$ cat config.mk
export PLATFORM = ihp-sg13g2
export DESIGN_NAME = life_tracker_flat
export DESIGN_NICKNAME = d
export VERILOG_FILES = /design/src/rtl/life_tracker_pkg.sv /design/src/rtl/life_tracker_if.sv /design/src/rtl/life_tracker_rise_edge.sv /design/src/rtl/life_tracker.sv /design/src/flat_wrapper.sv
export SDC_FILE = /design/constraint.sdc
export NUM_CORES = 1
export LEC_CHECK = 0
export ABC_AREA = 1
export BUFFER_PORTS_ARGS = -buffer_cell sg13g2_buf_2
export CAP_MARGIN = 20
export CORE_ASPECT_RATIO = 2
export CORE_MARGIN = 35
export CORE_UTILIZATION = 45
export DETAILED_ROUTE_END_ITERATION = 8
export PLACE_DENSITY = 0.67
export SETUP_SLACK_MARGIN = 0.1
export SLEW_MARGIN = 20
export SYNTH_ARGS = -nofsm -noshare
export SYNTH_HDL_FRONTEND = slang
export SYNTH_SLANG_ARGS = --single-unit
export TNS_END_PERCENT = 1
$ cat constraint.sdc
create_clock -name clk -period 2.3 [get_ports clk]
set_clock_uncertainty 0.1 [all_clocks]
set_input_delay 0.345 -clock clk [delete_from_list [all_inputs] [get_ports clk]]
set_output_delay 0.345 -clock clk [all_outputs]
set_load 0.005 [all_outputs]
$ cat src/rtl/life_tracker_pkg.sv
// Shared game definitions: state encoding, life counter width and the
// saturating life increment used by the tracker.
package life_tracker_pkg;

  localparam int LIFE_W = 4;

  typedef enum logic [1:0] {
    IDLE      = 2'd0,
    PLAY      = 2'd1,
    INVULN    = 2'd2,
    GAME_OVER = 2'd3
  } game_state_t;

  function automatic logic [LIFE_W-1:0] sat_inc(input logic [LIFE_W-1:0] v,
                                                input logic [LIFE_W-1:0] ceil_v);
    logic [LIFE_W-1:0] res;
    if (v >= ceil_v) begin
      res = ceil_v;
    end else begin
      res = v + LIFE_W'(1);
    end
    return res;
  endfunction

endpackage

$ cat src/rtl/life_tracker_if.sv
// Player-event inputs and display-facing outputs of the life tracker.
interface life_tracker_if;
  import life_tracker_pkg::*;

  logic              start;
  logic              hit;
  logic              bonus;
  logic [LIFE_W-1:0] life;
  logic              game_over;
  logic              invulnerable;
  logic              blink;

  modport master (output start, hit, bonus,
                  input  life, game_over, invulnerable, blink);
  modport slave  (input  start, hit, bonus,
                  output life, game_over, invulnerable, blink);
endinterface

$ cat src/rtl/life_tracker_rise_edge.sv
// Rising-edge detector for a level request; a level already high when reset
// is released must be seen low once before it can produce a pulse.
module rise_edge (
  input  logic clk,
  input  logic rst,
  input  logic i_level,
  output logic o_pulse
);

  logic r_prev;
  logic r_armed;

  // Previous-level copy plus the seen-low qualifier.
  always_ff @(posedge clk or posedge rst) begin
    if (rst) begin
      r_prev  <= 1'b0;
      r_armed <= 1'b0;
    end else begin
      r_prev  <= i_level;
      r_armed <= r_armed | ~i_level;
    end
  end

  assign o_pulse = i_level & ~r_prev & r_armed;

endmodule

$ cat src/rtl/life_tracker.sv
// Player life tracker: start/hit/bonus edges drive a four-state game FSM with
// a timed invulnerability window and a blinking display request.
module life_tracker
  import life_tracker_pkg::*;
#(
  parameter int INIT_LIFE     = 3,
  parameter int MAX_LIFE      = 9,
  parameter int INVULN_CYCLES = 50_000_000,
  parameter int BLINK_HALF    = 6_250_000
) (
  input  logic           clk,
  input  logic           rst,
  life_tracker_if.slave  bus
);

  localparam int TIMER_W = (INVULN_CYCLES > 1) ? $clog2(INVULN_CYCLES) : 1;
  localparam int BLINK_W = (BLINK_HALF > 1) ? $clog2(BLINK_HALF) : 1;
  localparam logic [TIMER_W-1:0] TIMER_LOAD = TIMER_W'(INVULN_CYCLES - 1);
  localparam logic [BLINK_W-1:0] BLINK_LAST = BLINK_W'(BLINK_HALF - 1);
  localparam logic [LIFE_W-1:0]  LIFE_INIT  = LIFE_W'(INIT_LIFE);
  localparam logic [LIFE_W-1:0]  LIFE_CEIL  = LIFE_W'(MAX_LIFE);

  logic w_start;
  logic w_hit;
  logic w_bonus;

  rise_edge u_start_edge (.clk(clk), .rst(rst), .i_level(bus.start), .o_pulse(w_start));
  rise_edge u_hit_edge   (.clk(clk), .rst(rst), .i_level(bus.hit),   .o_pulse(w_hit));
  rise_edge u_bonus_edge (.clk(clk), .rst(rst), .i_level(bus.bonus), .o_pulse(w_bonus));

  game_state_t        r_state;
  game_state_t        w_state_nx;
  logic [LIFE_W-1:0]  r_life;
  logic [LIFE_W-1:0]  w_life_nx;
  logic [TIMER_W-1:0] r_timer;
  logic [TIMER_W-1:0] w_timer_nx;
  logic [BLINK_W-1:0] r_bcnt;
  logic [BLINK_W-1:0] w_bcnt_nx;
  logic               r_blink;
  logic               w_blink_nx;
  logic               r_game_over;
  logic               r_invuln;

  // State, counters and registered outputs.
  always_ff @(posedge clk or posedge rst) begin
    if (rst) begin
      r_state     <= IDLE;
      r_life      <= LIFE_W'(0);
      r_timer     <= TIMER_W'(0);
      r_bcnt      <= BLINK_W'(0);
      r_blink     <= 1'b0;
      r_game_over <= 1'b0;
      r_invuln    <= 1'b0;
    end else begin
      r_state     <= w_state_nx;
      r_life      <= w_life_nx;
      r_timer     <= w_timer_nx;
      r_bcnt      <= w_bcnt_nx;
      r_blink     <= w_blink_nx;
      r_game_over <= (w_state_nx == GAME_OVER);
      r_invuln    <= (w_state_nx == INVULN);
    end
  end

  // Next-state logic; blink and its counter fall to zero unless staying in INVULN.
  always_comb begin
    w_state_nx = r_state;
    w_life_nx  = r_life;
    w_timer_nx = r_timer;
    w_blink_nx = 1'b0;
    w_bcnt_nx  = BLINK_W'(0);
    case (r_state)
      IDLE, GAME_OVER: begin
        if (w_start) begin
          w_state_nx = PLAY;
          w_life_nx  = LIFE_INIT;
        end else begin
          w_state_nx = r_state;
        end
      end
      PLAY: begin
        if (w_hit && w_bonus) begin
          w_state_nx = INVULN;
          w_timer_nx = TIMER_LOAD;
          w_blink_nx = 1'b1;
        end else if (w_hit) begin
          if (r_life > LIFE_W'(1)) begin
            w_life_nx  = r_life - LIFE_W'(1);
            w_state_nx = INVULN;
            w_timer_nx = TIMER_LOAD;
            w_blink_nx = 1'b1;
          end else begin
            w_life_nx  = LIFE_W'(0);
            w_state_nx = GAME_OVER;
          end
        end else if (w_bonus) begin
          w_life_nx = sat_inc(r_life, LIFE_CEIL);
        end else begin
          w_life_nx = r_life;
        end
      end
      INVULN: begin
        if (w_bonus) begin
          w_life_nx = sat_inc(r_life, LIFE_CEIL);
        end else begin
          w_life_nx = r_life;
        end
        if (r_timer == TIMER_W'(0)) begin
          w_state_nx = PLAY;
          w_timer_nx = TIMER_W'(0);
        end else begin
          w_timer_nx = r_timer - TIMER_W'(1);
          if (r_bcnt == BLINK_LAST) begin
            w_blink_nx = ~r_blink;
            w_bcnt_nx  = BLINK_W'(0);
          end else begin
            w_blink_nx = r_blink;
            w_bcnt_nx  = r_bcnt + BLINK_W'(1);
          end
        end
      end
      default: begin
        w_state_nx = IDLE;
        w_life_nx  = LIFE_W'(0);
        w_timer_nx = TIMER_W'(0);
      end
    endcase
  end

  assign bus.life         = r_life;
  assign bus.game_over    = r_game_over;
  assign bus.invulnerable = r_invuln;
  assign bus.blink        = r_blink;

endmodule

$ cat src/flat_wrapper.sv
// flat-port wrapper written by rule: the top's interface ports become plain ports
module life_tracker_flat import life_tracker_pkg::*;
#(
  parameter int INIT_LIFE     = 3,
  parameter int MAX_LIFE      = 9,
  parameter int INVULN_CYCLES = 50_000_000,
  parameter int BLINK_HALF    = 6_250_000
)
  (clk, rst, bus_start, bus_hit, bus_bonus, bus_life, bus_game_over, bus_invulnerable, bus_blink);
  life_tracker_if bus_i ();
  input  logic clk;
  input  logic rst;
  input wire logic [$bits(bus_i.start)-1:0] bus_start;
  input wire logic [$bits(bus_i.hit)-1:0] bus_hit;
  input wire logic [$bits(bus_i.bonus)-1:0] bus_bonus;
  output wire logic [$bits(bus_i.life)-1:0] bus_life;
  output wire logic [$bits(bus_i.game_over)-1:0] bus_game_over;
  output wire logic [$bits(bus_i.invulnerable)-1:0] bus_invulnerable;
  output wire logic [$bits(bus_i.blink)-1:0] bus_blink;
  assign bus_i.start = bus_start;
  assign bus_i.hit = bus_hit;
  assign bus_i.bonus = bus_bonus;
  assign bus_life = bus_i.life;
  assign bus_game_over = bus_i.game_over;
  assign bus_invulnerable = bus_i.invulnerable;
  assign bus_blink = bus_i.blink;
  life_tracker #(.INIT_LIFE(INIT_LIFE), .MAX_LIFE(MAX_LIFE), .INVULN_CYCLES(INVULN_CYCLES), .BLINK_HALF(BLINK_HALF)) u_core (.clk(clk), .rst(rst), .bus(bus_i));
endmodule
Word level (Yosys, flattened, before mapping). Index checks and enable logic that the tools add are counted.

Output and inout port bits: 7. Input bits: 5. Register bits: 64. Logic and storage cells: 80.

Reduce and logical (&&, ||, !) cells: 7. Add/sub/neg operators: 4. Bitwise operators: 16. Equal/unequal tests: 11. $lt $le $gt $ge: 2. Multiplexer cells: 27.

Operators by type and width (number): 26-bit 2-to-1 mux (4); 23-bit 2-to-1 mux (3); 26-bit case mux with 2 select lines (1); 26-bit zero test (1); 26-bit by 1-bit subtractor with 26-bit output (second input constant) (1); 4-bit 2-to-1 mux (6); 23-bit by 1-bit adder with 23-bit output (second input constant) (1); 23-bit == test (second input constant) (1); 4-bit case mux with 3 select lines (1); 3-bit by 1-bit inequality test with 1-bit output (second input constant) (3); 2-bit == test (second input constant) (4); 2-bit 2-to-1 mux (4); 1-bit NOT (7); 1-bit AND (6); 1-bit 2-to-1 mux (6); 2-bit case mux with 3 select lines (1); 4-bit by 1-bit adder with 4-bit output (second input constant) (1); 4-bit >= comparator (second input constant) (1); 4-bit by 1-bit greater-than comparator with 1-bit output (second input constant) (1); 2-bit inequality test (second input constant) (2); 4-bit by 1-bit subtractor with 4-bit output (second input constant) (1); 1-bit bitwise OR (3); 3-bit AND reduction (1); 2-bit by 1-bit == test with 1-bit output (second input constant) (1); other kinds (6) (6).

Longest topological paths before layout. Gate-level depths: netlist of run 1.

Word-level depth: 7. Mapped depth: 14. Gate-level depth less buffers: 13.

Hierarchy. Synthesis of run 1 repeated with hierarchy kept, for this count alone.

Cell total of the unflattened synthesis: 409. Area total of the unflattened synthesis: 5967.4 um^2.

By module, submodules not included: life_tracker (seq. area each 2841.4 um^2, cells an instance 388, instances 1, area an instance 5537.4 um^2); rise_edge (seq. area each 98.0 um^2, cells an instance 7, instances 3, area an instance 143.3 um^2).

Least setup slack after synthesis of run 1. Ideal clock, no wire load.

Path type: register -> register. Start: register u_core.r_timer[0]. End: register u_core.r_game_over (netlist: u_core.bus.game_over). Setup time: 123 ps. Clock period less this slack: 1792 ps. Required time: 2077 ps. Cell stages (with the launch flop): 15. Path buffers: 2. Path slack: 508 ps. Arrival time: 1569 ps. Cell sequence: dfrbpq_1 nor2_2 nand2b_2 nor2_2 nand2b_2 nor2_2 and2_1 buf_2 nand4_1 nor3_2 nand3_1 nand2_2 buf_8 nand3_1 nor2b_1.

Word-level cells in the longest chain between the ends: 4.

RTL lines: start: declaration (RTL line life_tracker.sv:35) `logic [TIMER_W-1:0] r_timer;`; start signal: assignment (RTL line life_tracker.sv:57) `r_timer <= w_timer_nx;`; 26-bit zero test (RTL line life_tracker.sv:108) `if (r_timer == TIMER_W'(0)) begin`; 2-bit 2-to-1 mux (RTL line life_tracker.sv:108); 2-bit case mux with 3 select lines (RTL line life_tracker.sv:72) `case (r_state)`; 2-bit == test (RTL line life_tracker.sv:60) `r_game_over <= (w_state_nx == GAME_OVER);`; end signal: assignment (RTL line life_tracker.sv:60); end: declaration (RTL line life_tracker.sv:41) `logic r_game_over;`.

Every way passes these cells. A chain may end at the register's enable or synchronous reset.

Final worst setup path of run 1.
Start: register u_core.r_timer[0]. End: register u_core.r_timer[16].

Word-level cells in the longest chain between the ends: 3. Elaborated cells between the ends (all ways): 4. Those cells by class: add/sub: 1; mux: 2; reduce/logical: 1.

RTL lines (RTL line): 26-bit by 1-bit subtractor with 26-bit output or 26-bit zero test (tied branches) (life_tracker.sv:112, life_tracker.sv:108); 26-bit 2-to-1 mux * (life_tracker.sv:108); 26-bit case mux with 2 select lines * (life_tracker.sv:72).

Mark *: on every way between the ends. The rest lies on a longest branch, timed or not.

==> results of run 1 <==
## cell families (layout without fill, tap and decap cells)
| logic type | Yosys count | after routing | synth area share (%) |
|---|---|---|---|
| AO/OA/AOI/OAI | 69 | 69 | 10.99 |
| AND/OR/NAND/NOR | 167 | 167 | 24.61 |
| buffers and inverters | 58 | 102 | 6.075 |
| flip-flops | 64 | 64 | 53.83 |
| XOR/XNOR | 18 | 18 | 4.486 |
## worst max-delay path: cells and delay by family (launching register included)
kind,cells,cell delay [ns]
and+or+nand+nor,11,1.19
buffers and inverters,3,0.29
DFF,1,0.21
AOI/OAI and AO/OA,1,0.05
## routing by layer
metal   share of wire [%]  track usage (%)  vias up
Metal1                  -                -     1385
Metal5                  0                0        -
Metal4                3.5          0.03769        0
Metal3                 36            5.447       58
Metal2                 61            11.21     1149
## power by group through the flow
| stage | registers [uW] | logic [uW] | clock network, uW |
|---|---|---|---|
| finish | 1510 | 142 | 1420 |
| global route | 1510 | 162 | 1490 |
| CTS | 1510 | 146 | 1440 |
| detailed placement | 1520 | 145 | 0 |
| global placement | 1520 | 146 | 0 |
| floorplan | 1520 | 89.4 | 0 |
## Yosys cell counts (3+ instances only)
master / n
dfrbpq_1: 64
inv_1: 50
nor2_1: 50
o21ai_1: 39
nand2_1: 37
nor3_1: 33
a21oi_1: 23
xnor2_1: 13
nand2b_1: 8
a22oi_1: 6
nand3_1: 6
nand4_1: 6
nor4_1: 6
nand3b_1: 5
nor2b_1: 5
xor2_1: 5
buf_2: 4
buf_1: 3
nor2_2: 3
## final cells by class
cell class,count,share of cell area (%)
repair buffers,35,4.152
inverters,50,4.018
clock buffers,17,11.06
multi-input cells,254,34.48
flip-flops and latches,64,46.29
## placed cells by master, fill, tap and decap left out, drive strengths merged
| cell | count |
|---|---|
| inv | 50 |
| buf | 52 |
| nand4 | 6 |
| o21ai | 39 |
| xnor2 | 13 |
| and2 | 2 |
| a21oi | 23 |
| nand3 | 6 |
| nand2b | 10 |
| xor2 | 5 |
| a21o | 1 |
| nor3 | 35 |
| nor2b | 5 |
| nand3b | 5 |
| nand2 | 38 |
| and3 | 1 |
| dfrbpq | 64 |
| a22oi | 6 |
| nor2 | 53 |
| nor4 | 6 |
## per-stage QoR
step / instances / setup WS, ns
after CTS: 420 / 0.3076
after floorplan: 376 / 0.5077
final: 420 / 0.3257
after detailed placement: 403 / 0.3201
after global placement: 403 / 0.3972
after global routing: 420 / 0.09538
## path summary, 6_finish.rpt
kind / slack, ns / to
worst max-delay path: 0.33 / u_core.r_timer[16]
worst min-delay path: 0.05 / u_core.u_hit_edge.r_prev
worst max register to register: 0.33 / u_core.r_timer[16]
worst min register to register: 0.18 / u_core.u_start_edge.r_armed
max in group asynchronous: 1.27 / u_core.r_timer[6]
min in group asynchronous: 0.28 / u_core.u_hit_edge.r_armed
## sequential cells by signal (all words and copies together) (netlist names)
name / flops
u_core.bus.invulnerable: 1
u_core.bus.life: 4
u_core.u_start_edge.r_armed: 1
u_core.bus.game_over: 1
u_core.u_bonus_edge.r_prev: 1
u_core.r_bcnt: 23
u_core.u_hit_edge.r_armed: 1
u_core.u_start_edge.r_prev: 1
u_core.u_bonus_edge.r_armed: 1
u_core.r_state: 2
u_core.r_timer: 26
u_core.u_hit_edge.r_prev: 1
u_core.bus.blink: 1
==> results.cfg, run 1 <==
[drt]
routed_wl_mm = 9.448
ant_nets = 0
wl_metal2_mm = 5.756
drt-vias-per-instance = 6.171
route.detailed.drc = 0
drt_pre_antenna_iters = 5
wl_per_cell_um = 22.50
drt_first_iter_violations = 144
dr_wl_metal3_mm = 3.366
wl_metal4_um = 326
route.vias.total = 2592

[layout]
synthToLayoutAreaGrowth_pct = 16.29
nFillCells = 688
diodes = 0
utilization_pct = 54.52
seq_area_sq_um = 3135
multi_input_area_sq_um = 2335
fin_area_sq_um = 6773
drive_above_1_share_pct = 8.810
fin_nets = 427

[worst_hold_path]
hold_path_startpoint = bus_hit
hp-class = input port to flip-flop
hold_depth = 1

[global_route]
grt_use_total_pct = 4.045
grt_start_max_net_pins = 17
grt_pass1_vias = 2557
grt-ovfl-total = 0
grt_pass1_wl_mm = 15.63
antenna_found_initial = 0

[setup_path]
ff2ff_path_depth = 15
critPathLaunch = u_core.r_timer[0]
crit_fanout = 7
critPathRequiredTime_ns = 2.37
arrival_ns = 2.04
criticalPathCategory = flip-flop to flip-flop
endpoint_kind = flip-flop
cpPeakStageDelay_ns = 0.21
regToRegStartpoint = u_core.r_timer[0]
cp_common_cell = nor2_2
path_cells = nor2_2, nand2b_2, nor2_2, nand2b_2, nor2_2, and2_1, nand4_1, nor3_2, nand3_1, nand2_2, buf_4, buf_1, inv_1, nand2_1, o21ai_1
crit_slowest_cell = dfrbpq_1
cp-start-kind = flip-flop

[clocking]
clk_pin_slew_ns = 0.03
cts_resized = 0
clock_sinks = 64
cts_inserted_buffers = 17
cts-root-buf = buf_8
htreeDepth = 4
postCtsSetupBuffers = 0
cts_buffer_depth = 2
clock_latency_ns = 0.30
hold_buffers = 0
tritoncts = built

[pwr]
switchingPower_uw = 494.5
leakage_uw = 0.3943
power_density_nw_per_um2 = 453.9
p_int_uw = 2579
combinationalPowerShare_pct = 4.6
p_clk_share_pct = 46.3
ir_worst_vdd_v = 0.005249
total_power_uw = 3074
seqPwrFrac_pct = 49.1
p_sw_share_pct = 16.08

[placed_design]
place_area_sq_um = 6024
io_buffers = 11
gp_congestion = 0.4755
place.detailed.hpwl_mm = 7.228

[run]
cap_violations = 0

[yosys]
synth.top_cell.area_share_pct = 53.83
yosysTopAreaCell = dfrbpq_1
syn_inst = 376
synthDistinctLibCells = 26
synthTopCellsByArea = dfrbpq_1, nor2_1, o21ai_1
yosys_warnings = 1
syn_area_sq_um = 5824
syn_nets = 381
ys_seq_area_share_pct = 53.83
synth_flop_cell = dfrbpq_1
ys_ff_latch = 64
syn_area_per_cell_sq_um = 15.49

[die]
fp-row-count = 41
ios = 12
die_w_um = 150.4
start_util_pct = 46.88
die_area_sq_um = 34740
fp.coreArea_sq_um = 12420
die_y_um = 230.9
taps = 0

[timing]
drv_fanout = 1
tightest_slew_ns = 0.2646
finalMaxSlewViolations = 0
hold_violations = 0
max_freq_mhz = 506.5
post-route-min-period_ns = 1.974
fin_setup_tns_ns = 0
setup_viol = 0
finalCritPeriodShare_pct = 85.84
fin_worst_hold_slack_ns = 0.04877
grt_setup_unrepaired = true
max_slew_margin_pct = 89.45

[outcome]
violations = fanout limit
status = finished, violations left
No activity file was read; power rests on OpenSTA's default activity.
==> inputs of run 2 (changes only) <==
Settings changed: BUFFER_PORTS_ARGS -buffer_cell sg13g2_buf_2 to not set, DONT_BUFFER_PORTS set to 1, PLACE_DENSITY 0.67 to 0.66.
==> run 2 against run 1 <==
  * The flow still finishes with violations (fanout limit)
  * Count of clock-buffer cells in the layout is the same
  * Sequential share of layout area grew 0.39 points
  * Hold slack lost 0.025 ns
  * Maximum frequency shrank 2.2%
  * Register-to-register slack lost 0.04 ns
  * Clock power is essentially flat
  * Cell area shrank 0.83%
  * Wire length grew 3.9%
  * Combinational power shrank 13%
  * Total power shrank 0.28%
  * Global-route usage grew 0.11 points
  * Critical endpoint is now u_core.bus.game_over
==> results.cfg, run 2 (synthesis results as in run 1) <==
[outcome]
status = finished, violations left
violations = fanout limit

[die]
taps = 0
die_area_sq_um = 34740
start_util_pct = 46.88
fp-row-count = 41
fp.coreArea_sq_um = 12420
die_w_um = 150.4
ios = 12
die_y_um = 230.9

[setup_path]
endpoint_kind = flip-flop
criticalPathCategory = flip-flop to flip-flop
cp_common_cell = nor2_2
cpPeakStageDelay_ns = 0.23
critPathRequiredTime_ns = 2.37
critPathLaunch = u_core.r_timer[0]
r2r_end = u_core.bus.game_over
regToRegStartpoint = u_core.r_timer[0]
path_buf_inv = 1
ff2ff_path_depth = 13
arrival_ns = 2.08
cp-start-kind = flip-flop
crit_slowest_cell = nand3_1
path_cells = nor2_2, nand2b_2, nor2_2, nand2b_2, nor2_2, and2_1, nand4_1, nor3_2, nand3_1, nand2_2, buf_1, nand3_1, nor2b_1
reg2reg_slack_ns = 0.28
path_delay_family = simple AND/OR/NAND/NOR gates
crit_fanout = 8

[worst_hold_path]
hold_path_startpoint = bus_start
holdPathEnd = u_core.u_start_edge.r_armed
hold_depth = 1
hp-class = input port to flip-flop

[global_route]
grt_pass1_vias = 2510
metal4_usage_pct = 0
grt_use_total_pct = 4.158
antenna_found_initial = 0
grt-ovfl-total = 0
metal3_usage_pct = 5.230
grt_start_max_net_pins = 17
use_metal2_pct = 12.01
grt_pass1_wl_mm = 16.07
busiest_layer = Metal2

[layout]
mostFrequentLayoutCell = dfrbpq_1
diodes = 0
layout_common_cells = dfrbpq_1, inv_1, nor2_1
synthToLayoutAreaGrowth_pct = 15.33
largest-register = u_core.r_timer
drive_above_1_share_pct = 6.311
multi_input_area_sq_um = 2335
nFillCells = 698
seq_area_sq_um = 3135
largest_register_ffs = 26
fin_nets = 419

[placed_design]
dp_worst_setup_slack_ns = 0.2899
place.detailed.hpwl_mm = 7.343
io_buffers = 0
gp_congestion = 0.4706

[timing]
setup_ws_ns = 0.2821
hold_violations = 0
setup_viol = 0
grt_setup_unrepaired = false
fin_worst_hold_slack_ns = 0.02425
finalCritPeriodShare_pct = 87.73
tightest_slew_ns = 0.3072
post-route-min-period_ns = 2.018
max_freq_mhz = 495.6
max_slew_margin_pct = 87.75
finalMaxSlewViolations = 0
drv_fanout = 1
fin_setup_tns_ns = 0

[clocking]
clk_pin_slew_ns = 0.03
cts_buffer_depth = 2
cts_inserted_buffers = 17
cts-root-buf = buf_8
tritoncts = built
clock_latency_ns = 0.29
clock_sinks = 64
htreeDepth = 4

[drt]
dr_wl_metal3_mm = 3.459
routed_wl_mm = 9.814
wl_metal4_um = 260
drt_first_iter_violations = 165
drt_pre_antenna_iters = 4
wl_per_cell_um = 23.82
wl_metal2_mm = 6.094
drt-vias-per-instance = 6.308
route.detailed.drc = 0
ant_nets = 0
route.vias.total = 2599

[pwr]
leakage_uw = 0.3968
power_density_nw_per_um2 = 456.4
total_power_uw = 3066
ir_worst_vdd_v = 0.005053

[run]
cap_violations = 0
-- run 2: how the worst max path moves through the flow --
| stage | to | slack [ns] | depth (start not counted) |
|---|---|---|---|
| 2_1_floorplan | u_core.bus.game_over | 0.51 | 14 |
| 3_3_place_gp | u_core.r_timer[14] | 0.40 | 13 |
| 3_5_place_dp | u_core.r_timer[18] | 0.29 | 13 |
| 4_1_cts | u_core.r_timer[18] | 0.30 | 13 |
| 5_1_grt | u_core.bus.blink | 0.10 | 14 |
| 6_report | u_core.bus.game_over | 0.28 | 13 |
-- run 2: timing repair --
| item | in CTS | in global routing |
|---|---|---|
| setup buffers | 0 | 0 |
| hold endpoints to repair | 3 | 0 |
| setup endpoints to repair | 0 | 2 |
| resized for setup | 0 | 1 |
| hold buffers | 3 | 0 |
-- run 2: layout make-up --
type / count / area share (%)
inverter: 50 / 4.052
timing repair buffer: 27 / 3.350
sequential: 64 / 46.68
clock buffer: 17 / 11.16
multi-input combinational: 254 / 34.76
-- run 2: where the power goes --
group	internal (uW)	total (uW)	switching (uW)
Sequential	1480	1520	32.4
Combinational	42.9	124	81.0
Clock	1040	1420	386
Total	2570	3070	500
-- run 2: routing by layer --
layer | share of wire (%) | vias up
Metal5 | 0 | -
Metal4 | 2.6 | 0
Metal3 | 35 | 53
Metal2 | 62 | 1175
Metal1 | - | 1371
-- run 2: stage by stage --
stage / instance area, sq um / utilization, % / cells
final: 6717 / 54.07 / 412
after global routing: 6717 / 54.07 / 412
after CTS: 6715 / 54.05 / 412
after detailed placement: 5917 / 47.63 / 392
after global placement: 5917 / 47.63 / 392
after floorplan: 5824 / - / 376
==> inputs of run 3 (changes only) <==
Settings changed: BUFFER_PORTS_ARGS set to -buffer_cell sg13g2_buf_2, DONT_BUFFER_PORTS 1 to not set, PLACE_DENSITY 0.66 to 0.67, SYNTH_HIERARCHICAL set to 1.
==> run 3 against run 2 <==
  * The run still ends with fanout limit unresolved
  * Largest cell class unchanged
  * Die area increased by 1.5%
  * Non-clock buffer count rose by 11
  * Wire length fell by 1.2%
  * Largest power group unchanged
==> results.cfg, run 3 <==
[setup_path]
endpoint_kind = flip-flop
path_buf_inv = 3
arrival_ns = 2.10
cp_common_cell = nand3_1
cpPeakStageDelay_ns = 0.19
path_delay_family = simple AND/OR/NAND/NOR gates
cp-start-kind = flip-flop
path_cells = nor2_2, nand3_1, buf_4, nor3_2, nand3_1, nor3_2, nand3_1, nor3_2, nand3_1, nand2_2, buf_1, buf_2, o21ai_1
critPathRequiredTime_ns = 2.37
criticalPathCategory = flip-flop to flip-flop
crit_fanout = 8
crit_slowest_cell = dfrbpq_1

[global_route]
grt-ovfl-total = 0
metal4_usage_pct = 0
grt_pass1_wl_mm = 15.80
use_metal2_pct = 11.32
grt_start_max_net_pins = 17
metal3_usage_pct = 5.210
grt_use_total_pct = 3.955
antenna_found_initial = 0
grt_pass1_vias = 2627
busiest_layer = Metal2

[layout]
layout_common_cells = inv_1, dfrbpq_1, nand2_1
drive_above_1_share_pct = 11.60
synthToLayoutAreaGrowth_pct = 16.60
diodes = 0
utilization_pct = 54.03
mostFrequentLayoutCell = inv_1
largest-register = u_core/r_timer
largest_register_ffs = 26
fin_nets = 464

[die]
die_w_um = 151.4
fp-row-count = 42
start_util_pct = 46.34
die_y_um = 232.9
fp.coreArea_sq_um = 12880
die_area_sq_um = 35260
taps = 0
ios = 12

[timing]
max_freq_mhz = 492.7
max_slew_margin_pct = 85.84
finalCritPeriodShare_pct = 88.25
setup_ws_ns = 0.2703
hold_violations = 0
setup_viol = 0
tightest_slew_ns = 0.3550
finalMaxSlewViolations = 0
drv_fanout = 1
post-route-min-period_ns = 2.030
fin_setup_tns_ns = 0
grt_setup_unrepaired = true

[drt]
dr_wl_metal3_mm = 3.479
wl_per_cell_um = 21.23
drt_pre_antenna_iters = 4
drt-vias-per-instance = 6.013
drt_first_iter_violations = 122
route.detailed.drc = 0
ant_nets = 0
route.vias.total = 2748
wl_metal2_mm = 5.951
routed_wl_mm = 9.700
wl_metal4_um = 268

[placed_design]
place.detailed.hpwl_mm = 7.409
io_buffers = 11
dp_worst_setup_slack_ns = 0.1580
gp_congestion = 0.4772

[yosys]
yosysTopAreaCell = dfrbpq_1
synthTopCellsByArea = dfrbpq_1, nand2_1, inv_1
syn_inst = 409
syn_area_sq_um = 5968
synth_commonest_cells = inv_1, dfrbpq_1, nand2_1
syn_nets = 414
synthDistinctLibCells = 25
synth.top_cell.area_share_pct = 52.54
synth_flop_cell = dfrbpq_1
syn_area_per_cell_sq_um = 14.59
yosys_warnings = 7
ys_seq_area_share_pct = 52.54
yosysMostFrequentCell = inv_1
ys_ff_latch = 64

[clocking]
clk_pin_slew_ns = 0.03
htreeDepth = 4
tritoncts = built
cts_buffer_depth = 2
clock_sinks = 64
hold_buffers = 0
cts-root-buf = buf_8
clock_latency_ns = 0.30
cts_inserted_buffers = 17

[pwr]
ir_worst_vdd_v = 0.01297
leakage_uw = 0.4095
power_density_nw_per_um2 = 622.3

[outcome]
status = finished, violations left
violations = fanout limit

[worst_hold_path]
hp-class = input port to flip-flop

[run]
cap_violations = 0
## run 3: cells by family after synthesis
kind of cell / share of synthesized area (%)
and+or+nand+nor: 27.46
buffers and inverters: 8.574
DFF: 52.54
AOI/OAI and AO/OA: 9.241
xor gates and xnor gates: 2.189
## run 3: cell type report
cell class              count  area (sq um)
multi-input cells         262          2339
flip-flops and latches     64          3135
clock buffers              17         749.3
repair buffers             38         313.9
fillers                   720          5920
inverters                  76         420.9
## run 3: stage by stage
step           total power (uW)  hold slack (ns)  cell area [sq um]  std cells
2_1_floorplan              2670           0.1456               5968        409
3_3_place_gp               2889           0.1579               6160        437
3_5_place_dp               2909           0.1674               6160        437
4_1_cts                    4351          0.04405               6909        454
5_1_grt                    4548          0.03041               6958        457
6_report                   4330          0.05595               6958        457
## run 3: worst paths after layout
check	slack, ns	to	start	depth (start not counted)
worst min-delay path	0.06	u_core/u_start_edge/r_prev	bus_start	1
max in group asynchronous	1.28	u_core/r_bcnt[16]	rst	4
worst min register to register	0.18	u_core/r_bcnt[0]	u_core/r_bcnt[0]	1
worst max-delay path	0.27	u_core/r_timer[6]	u_core/r_timer[0]	13
worst max register to register	0.27	u_core/r_timer[6]	u_core/r_timer[0]	13
min in group asynchronous	0.21	u_core/u_bonus_edge/r_prev	rst	2
## run 3: power by group
group	switching (uW)	internal (uW)	total, uW
logic	550	310	860
registers	133	1910	2050
clock network	383	1040	1420
## run 3: per-layer routing
metal | share of wire (%) | vias to the layer above
Metal5 | 0 | -
Metal4 | 2.8 | 0
Metal3 | 36 | 59
Metal2 | 61 | 1229
Metal1 | - | 1460
## run 3: what timing repair did
action | 4_1_cts | 5_1_grt
gates resized for setup | 0 | 4
setup endpoints to repair | 0 | 26
hold endpoints to repair | 0 | 0
setup buffers | 0 | 3
